==> config.mk <==
export PLATFORM = ihp-sg13g2
export DESIGN_NAME = mem_port_arbiter
export DESIGN_NICKNAME = d
export VERILOG_FILES = /design/src/rtl/mem_port_arbiter_pkg.sv /design/src/rtl/mem_port_arbiter_rr_arb2.sv /design/src/rtl/mem_port_arbiter.sv
export SDC_FILE = /design/constraint.sdc
export NUM_CORES = 1
export LEC_CHECK = 0
export ABC_CLOCK_PERIOD_IN_PS = 2670
export BUFFER_PORTS_ARGS = -buffer_cell sg13g2_buf_2
export CAP_MARGIN = 10
export CORE_MARGIN = 22
export CORE_UTILIZATION = 47
export DETAILED_ROUTE_END_ITERATION = 6
export PLACE_DENSITY = 0.9
export SYNTH_ARGS = -nofsm -noshare
export SYNTH_HDL_FRONTEND = slang
export SYNTH_SLANG_ARGS = --single-unit
==> constraint.sdc <==
create_clock -name clk -period 2.67 [get_ports clk]
set_input_delay 0.1335 -clock clk [delete_from_list [all_inputs] [get_ports clk]]
set_output_delay 0.1335 -clock clk [all_outputs]
set_load 0.01 [all_outputs]
==> src/rtl/mem_port_arbiter_pkg.sv <==
// Shared memory-subsystem definitions: arbiter state encoding and the default
// bus geometry used by the memory, the arbiter and their benches.
package mem_pkg;

  localparam int MEM_WIDTH = 32;
  localparam int MEM_ADDR  = 8;
  localparam int MEM_DEPTH = 256;

  typedef enum logic [1:0] {
    IDLE  = 2'd0,
    BUSY  = 2'd1,
    ABORT = 2'd2
  } arb_state_e;

endpackage

==> src/rtl/mem_port_arbiter_rr_arb2.sv <==
// Two-way round-robin pick: a lone requester wins outright, a tie goes to the
// requester that was not granted last.
module rr_arb2 (
  input  logic [1:0] req_i,
  input  logic       last_i,
  output logic       gnt_o
);

  always_comb begin
    gnt_o = 1'b0;
    if (req_i == 2'b11) begin
      gnt_o = ~last_i;
    end else begin
      gnt_o = req_i[1];
    end
  end

endmodule

==> src/rtl/mem_port_arbiter.sv <==
// Round-robin arbiter letting two masters share one valid/ready memory port,
// with a latched request per transaction and a timeout abort.
module mem_port_arbiter
  import mem_pkg::*;
#(
  parameter int WIDTH   = MEM_WIDTH,
  parameter int DEPTH   = MEM_DEPTH,
  parameter int ADDR    = MEM_ADDR,
  parameter int TIMEOUT = 16
) (
  input  logic             clk,
  input  logic             rst,
  input  logic             r0_valid,
  input  logic             r0_wrbar,
  input  logic [ADDR-1:0]  r0_addr,
  input  logic [WIDTH-1:0] r0_wdata,
  output logic             r0_ready,
  output logic             r0_err,
  output logic [WIDTH-1:0] r0_rdata,
  input  logic             r1_valid,
  input  logic             r1_wrbar,
  input  logic [ADDR-1:0]  r1_addr,
  input  logic [WIDTH-1:0] r1_wdata,
  output logic             r1_ready,
  output logic             r1_err,
  output logic [WIDTH-1:0] r1_rdata,
  output logic             mem_valid,
  output logic             mem_wrbar,
  output logic [ADDR-1:0]  mem_addr,
  output logic [WIDTH-1:0] mem_wdata,
  input  logic             mem_ready,
  input  logic [WIDTH-1:0] mem_rdata,
  output logic             owner,
  output logic             busy
);

  // A zero TIMEOUT still needs a 1-bit counter to keep the logic well formed.
  localparam int CNT_W = (TIMEOUT > 0) ? $clog2(TIMEOUT + 1) : 1;
  localparam logic [CNT_W-1:0] CNT_MAX = CNT_W'(TIMEOUT - 1);

  if (DEPTH != (1 << ADDR)) begin : g_depth_check
    $error("mem_port_arbiter: DEPTH must equal 2**ADDR");
  end

  arb_state_e       state_q;
  logic             owner_q;
  logic             last_q;
  logic [CNT_W-1:0] cnt_q;
  logic [CNT_W-1:0] cnt_d;
  logic             mem_wrbar_q;
  logic [ADDR-1:0]  mem_addr_q;
  logic [WIDTH-1:0] mem_wdata_q;
  logic             pick;
  logic             done;
  logic             abort;

  rr_arb2 u_rr_arb2 (
    .req_i  ({r1_valid, r0_valid}),
    .last_i (last_q),
    .gnt_o  (pick)
  );

  assign cnt_d = (cnt_q == CNT_MAX) ? cnt_q : cnt_q + CNT_W'(1);

  always_ff @(posedge clk or posedge rst) begin
    if (rst) begin
      state_q     <= IDLE;
      owner_q     <= 1'b0;
      last_q      <= 1'b1;
      cnt_q       <= '0;
      mem_wrbar_q <= 1'b0;
      mem_addr_q  <= '0;
      mem_wdata_q <= '0;
    end else begin
      case (state_q)
        IDLE: begin
          if (r0_valid || r1_valid) begin
            state_q     <= BUSY;
            owner_q     <= pick;
            last_q      <= pick;
            cnt_q       <= '0;
            mem_wrbar_q <= pick ? r1_wrbar : r0_wrbar;
            mem_addr_q  <= pick ? r1_addr  : r0_addr;
            mem_wdata_q <= pick ? r1_wdata : r0_wdata;
          end
        end
        BUSY: begin
          // A ready arriving on the final allowed cycle still wins over abort.
          if (mem_ready) begin
            state_q <= IDLE;
          end else if ((TIMEOUT != 0) && (cnt_q == CNT_MAX)) begin
            state_q <= ABORT;
          end else begin
            cnt_q <= cnt_d;
          end
        end
        ABORT: begin
          state_q <= IDLE;
        end
        default: begin
          state_q <= IDLE;
        end
      endcase
    end
  end

  assign done  = (state_q == BUSY) && mem_ready;
  assign abort = (state_q == ABORT);

  assign mem_valid = (state_q == BUSY);
  assign mem_wrbar = mem_wrbar_q;
  assign mem_addr  = mem_addr_q;
  assign mem_wdata = mem_wdata_q;
  assign owner     = owner_q;
  assign busy      = (state_q != IDLE);

  // Only the owner ever sees completion; aborted reads return zero data.
  assign r0_ready = (done || abort) && !owner_q;
  assign r0_err   = abort && !owner_q;
  assign r0_rdata = (done && !owner_q) ? mem_rdata : '0;
  assign r1_ready = (done || abort) && owner_q;
  assign r1_err   = abort && owner_q;
  assign r1_rdata = (done && owner_q) ? mem_rdata : '0;

endmodule

* Word level (Yosys, flattened, before mapping) *
Cells that the tools add are included.

storage, ports and cells
  register bits = 50
  bits in latches = 0
  bits in writable memories = 0
  bits in read-only memories = 0
  input port bits = 119
  output and inout bits = 112
  logic and storage cells = 47
  memories kept = 0

operators by class
  $add $sub $neg = 1
  multiply operators = 0
  divide/modulo/power cells = 0
  $lt $le $gt $ge = 0
  equal/unequal tests = 8
  shift-type cells = 0
  muxes and demuxes = 14
  bitwise gates (word level) = 1
  reductions and logical operators = 16

operators by type and width
  operator             count
  $mux 32              3
  $mux 5               3
  $pmux 5 s2           1
  $mux 8               1
  $logic_and 1x1->1    7
  $mux 2               3
  $ne 2x2->1 const B   3
  $add 5x1->5 const B  1
  $eq 5x4->1 const B   1
  $eq 2x2->1 const B   2
  $pmux 2 s2           1
  $reduce_and 2->1     2
  $reduce_and 4->1     1
  $reduce_bool 2->1    2
  $ne 3x1->1 const B   1
  $eq 2x1->1 const B   1
  $logic_not 2->1      1
  $logic_or 1x1->1     2
  $mux 1               2
  $logic_not 1->1      1
  $not 1->1            1

* Longest topological paths before layout *
  depth in word-level cells = 4
  gate-level depth with buffers = 6
  gate-level depth less buffers = 4

* Modules after synthesis *
Synthesis repeated with hierarchy kept, for this count alone.

second synthesis, totals
  cells, all modules = 354
  area total of the unflattened synthesis = 5181.9 um^2

modules (own cells, without submodules)
  module            times used  cells each  area each (um^2)  seq. area each (um^2)
  mem_port_arbiter  1           352         5160.1            2449.4
  rr_arb2           1           2           21.8              0.0

* Worst setup path before layout *
No wires, ideal clock.

  path type = register to register
  start point = register state_q[1]
  end point = register mem_addr_q[1], in the netlist mem_addr[1]
  library setup time = 122 ps
  data arrival time = 906 ps
  required time = 2548 ps
  path slack = 1642 ps
  stages on the path, launching flop included = 7
  buffers on the path = 3
  clock period less this slack = 1028 ps
  path through = dfrbpq_1 buf_8 or2_1 buf_4 nor2_2 buf_8 mux2_1

on the way
  word-level cells in the longest chain between the ends = 2

RTL lines
  what                               line                    source
  from (decl)                        mem_port_arbiter.sv:45  arb_state_e state_q;
  from (signal assigned)             mem_port_arbiter.sv:67  state_q <= IDLE;
  from (signal assigned)             mem_port_arbiter.sv:78  state_q <= BUSY;
  from (signal assigned)             mem_port_arbiter.sv:90  state_q <= IDLE;
  $logic_not 2->1                    mem_port_arbiter.sv:75  case (state_q)
  $reduce_and 2->1 (no source line)  --
  to (signal assigned)               mem_port_arbiter.sv:83  mem_addr_q <= pick ? r1_addr : r0_addr;
  to (decl)                          mem_port_arbiter.sv:51  logic [ADDR-1:0] mem_addr_q;

No other way between the ends.
A chain may end at the register's enable or synchronous reset.

* Worst setup path after layout *
  start point = register state_q[0]
  end point = output port r1_rdata[17]

on the way
  word-level cells in the longest chain between the ends = 4

RTL lines
  what               line                     source
  $eq 2x1->1         mem_port_arbiter.sv:107  assign done = (state_q == BUSY) && mem_ready;
  $logic_and 1x1->1  mem_port_arbiter.sv:107
  $logic_and 1x1->1  mem_port_arbiter.sv:123  assign r1_rdata = (done && owner_q) ? mem_rdata : '0;
  $mux 32            mem_port_arbiter.sv:123
  to (decl)          mem_port_arbiter.sv:26   output logic [WIDTH-1:0] r1_rdata,

No other way between the ends.

==> results.sh <==
export IMPL_status="completed"
export IMPL_place_congestion=0.6556
export IMPL_finish_net_count=638
export IMPL_start_kind="flip-flop"
export IMPL_pwr_density_cell_nw_per_um2=301.2
export IMPL_muxShareOfSynthArea=0.2840
export IMPL_core_area_um2=10730
export IMPL_num_vias=2735
export IMPL_drtIter0Drc=113
export IMPL_synth_compound_area_frac=0.03116
export IMPL_ant_nets=0
export IMPL_place_hpwl_mm=14.18
export IMPL_overflow=0
export IMPL_fin_crit_sh=0.6149
export IMPL_grtUsageTotal=0.09355
export IMPL_dr_wl_metal3_mm=8.738
export IMPL_post_route_min_period_ns=1.642
export IMPL_yosys_area_share_xor_xnor=0
export IMPL_clock_skew_ns=0.003288
export IMPL_synth_distinct_cells=25
export IMPL_cts_path_max_buffers=2
export IMPL_die_x_um=149.6
export IMPL_drc_errors=0
export IMPL_taps=0
export IMPL_die_area_um2=22370
export IMPL_drive_gt1_frac=0.4646
export IMPL_relSlewSlack=0.8851
export IMPL_io_pins=231
export IMPL_initial_utilization=0.4882
export IMPL_vdd_drop_max_v=0.003336
export IMPL_wirelength_metal2_mm=7.234
export IMPL_ys_seq_elements=50
export IMPL_synth_avg_cell_area_um2=19.55
export IMPL_grt_pass1_vias=2896
export IMPL_tightest_slew_ns=0.2882
export IMPL_routed_wl_mm=16.13
export IMPL_fin_util=0.6964
export IMPL_insertion_delay_ns=0.23
export IMPL_crit_type="flip-flop to output pin"
export IMPL_rsz0062_at_grt="false"
export IMPL_numCtsBuffers=9
export IMPL_cts_tree="done"
export IMPL_drv_fanout=0
export IMPL_finalHoldViolCount=0
export IMPL_crit_arrival_ns=1.51
export IMPL_num_rows=27
export IMPL_final_setup_viol_count=0
export IMPL_crit_required_ns=2.54
export IMPL_grt_start_max_net_pins=9
export IMPL_cts_resized=0
export IMPL_firstDrtPassIters=4
export IMPL_path_clk_slew_ns=0.05
export IMPL_cp_max_fo=8
export IMPL_cts_hold_buf=0
export IMPL_synthCells=268
export IMPL_leakage_nw=261.9
export IMPL_root_buffer="buf_4"
export IMPL_grt_first_pass_wirelength_mm=22.25
export IMPL_antenna_found_initial=0
export IMPL_ys_seq_area_frac=0.4676
export IMPL_tns_ns=0
export IMPL_cts_sinks=50
export IMPL_max_freq_mhz=609.1
export IMPL_cts_max_level=3
export IMPL_syn_nets=387
export IMPL_chipHeight_um=149.6
export IMPL_end_kind="output pin"
export IMPL_worstHoldPathType="primary input to flip-flop"
export IMPL_viasPerCell=5.229
export IMPL_whs_ns=0.03849
export IMPL_syn_area_um2=5238
export IMPL_syn_to_final_growth_pct=42.64
export IMPL_ys_warn_count=1
export IMPL_dr_wl_metal4_um=153
export IMPL_diodes=0
export IMPL_post_drt_wl_per_cell_um=30.83
export IMPL_synth_comb_area_leader="multiplexers"
export IMPL_yosys_area_share_simple=0.1694
export IMPL_io_buffer_count=230
export IMPL_postCtsSetupBuffers=0
export IMPL_ys_flop_type="dfrbpq_1"
export IMPL_maxCapViolCount=0
export IMPL_slew_violations=0
## cells by family (layout without fill, tap and decap cells)
group	after synthesis	in the layout
AO/OA/AOI/OAI	17	17
buffers and inverters	24	279
multiplexers	82	82
AND/OR/NAND/NOR	95	95
flip-flops	50	50
## worst max-delay path: stages, from the launching register on
cell      delay, ns
dfrbpq_1       0.22
nand2_1        0.13
nor3_2         0.19
buf_1          0.19
buf_1          0.15
buf_1          0.18
and2_1         0.12
buf_2          0.09
## cell usage after synthesis, drive strengths merged (3+ instances only)
library cell  count  area [um^2]
inv               7        38.10
dfrbpq           50         2449
nor3              3        41.73
nand3b            3        38.10
nand2b            4        36.29
o21ai            12        108.9
mux2             82         1488
nor2              6        47.17
buf              17        212.3
and2             64        580.6
nand2             5        39.92
or2               3        27.22
## path summary, 6_finish.rpt
kind,end,start,cells past startpoint,slack [ns]
max,r1_rdata[17],state_q[0]$_DFFE_PP0P_,7,1.03
min,state_q[1]$_DFFE_PP0P_,mem_ready,2,0.04
max in group asynchronous,mem_wdata[4]$_DFFE_PP0P_,rst,5,1.70
min reg2reg,last_q$_DFFE_PP1P_,last_q$_DFFE_PP1P_,2,0.31
max reg2reg,mem_wdata[7]$_DFFE_PP0P_,state_q[0]$_DFFE_PP0P_,5,1.23
min in group asynchronous,mem_wdata[31]$_DFFE_PP0P_,rst,2,0.24
## state kept, by name (all words and copies together), names as in the netlist
signal	count
owner	1
mem_wrbar	1
mem_addr	8
cnt_q	5
state_q	2
last_q	1
mem_wdata	32
## per-stage QoR
stage | std cells | instance area (um^2) | worst slack [ns] | power, W
2_1_floorplan | 268 | 5238 | 1.454 | 0.001656
3_3_place_gp | 508 | 7308 | 1.284 | 0.001955
3_5_place_dp | 508 | 7308 | 1.233 | 0.001980
4_1_cts | 523 | 7472 | 1.013 | 0.002263
5_1_grt | 523 | 7472 | 0.8651 | 0.002347
6_report | 523 | 7472 | 1.028 | 0.002251
## where the power goes
| part | switching [W] | internal, W | total, W |
|---|---|---|---|
| registers | 0.0000706 | 0.00125 | 0.00132 |
| clock network | 0.000157 | 0.000131 | 0.000288 |
| logic | 0.000285 | 0.000359 | 0.000644 |
| total | 0.000513 | 0.00174 | 0.00225 |
## cell type report
type | count | area [um^2]
Clock inverter | 6 | 32.66
Timing Repair Buffer | 257 | 2283
Clock buffer | 9 | 130.6
Sequential cell | 50 | 2449
Fill cell | 510 | 3257
Inverter | 7 | 38.10
Multi-Input combinational cell | 194 | 2538
## metal layers
| metal | vias to the layer above | share of wire | track usage |
|---|---|---|---|
| Metal1 | 1456 | - | - |
| Metal2 | 1243 | 0.45 | 0.2028 |
| Metal3 | 36 | 0.54 | 0.1739 |
| Metal5 | - | 0 | 0 |
| Metal4 | 0 | 0.0095 | 0 |
## placed cells by master, fill, tap and decap left out
master and instances:
nand2_2 1, a221oi_1 1, a21oi_1 2, nand2_1 4, or2_1 3, nor4_1 1, dfrbpq_1 50, mux2_1 82
nor2b_1 2, and3_1 1, nand3_1 1, inv_1 13, or3_1 2, nor3_2 2, o21ai_1 12, and2_1 64
nor2_2 1, nor2_1 5, buf_4 9, buf_1 27, a22oi_1 2, nand3b_1 3, nor3_1 1, buf_2 230
nand2b_1 4
No activity file was read; power rests on OpenSTA's default activity.
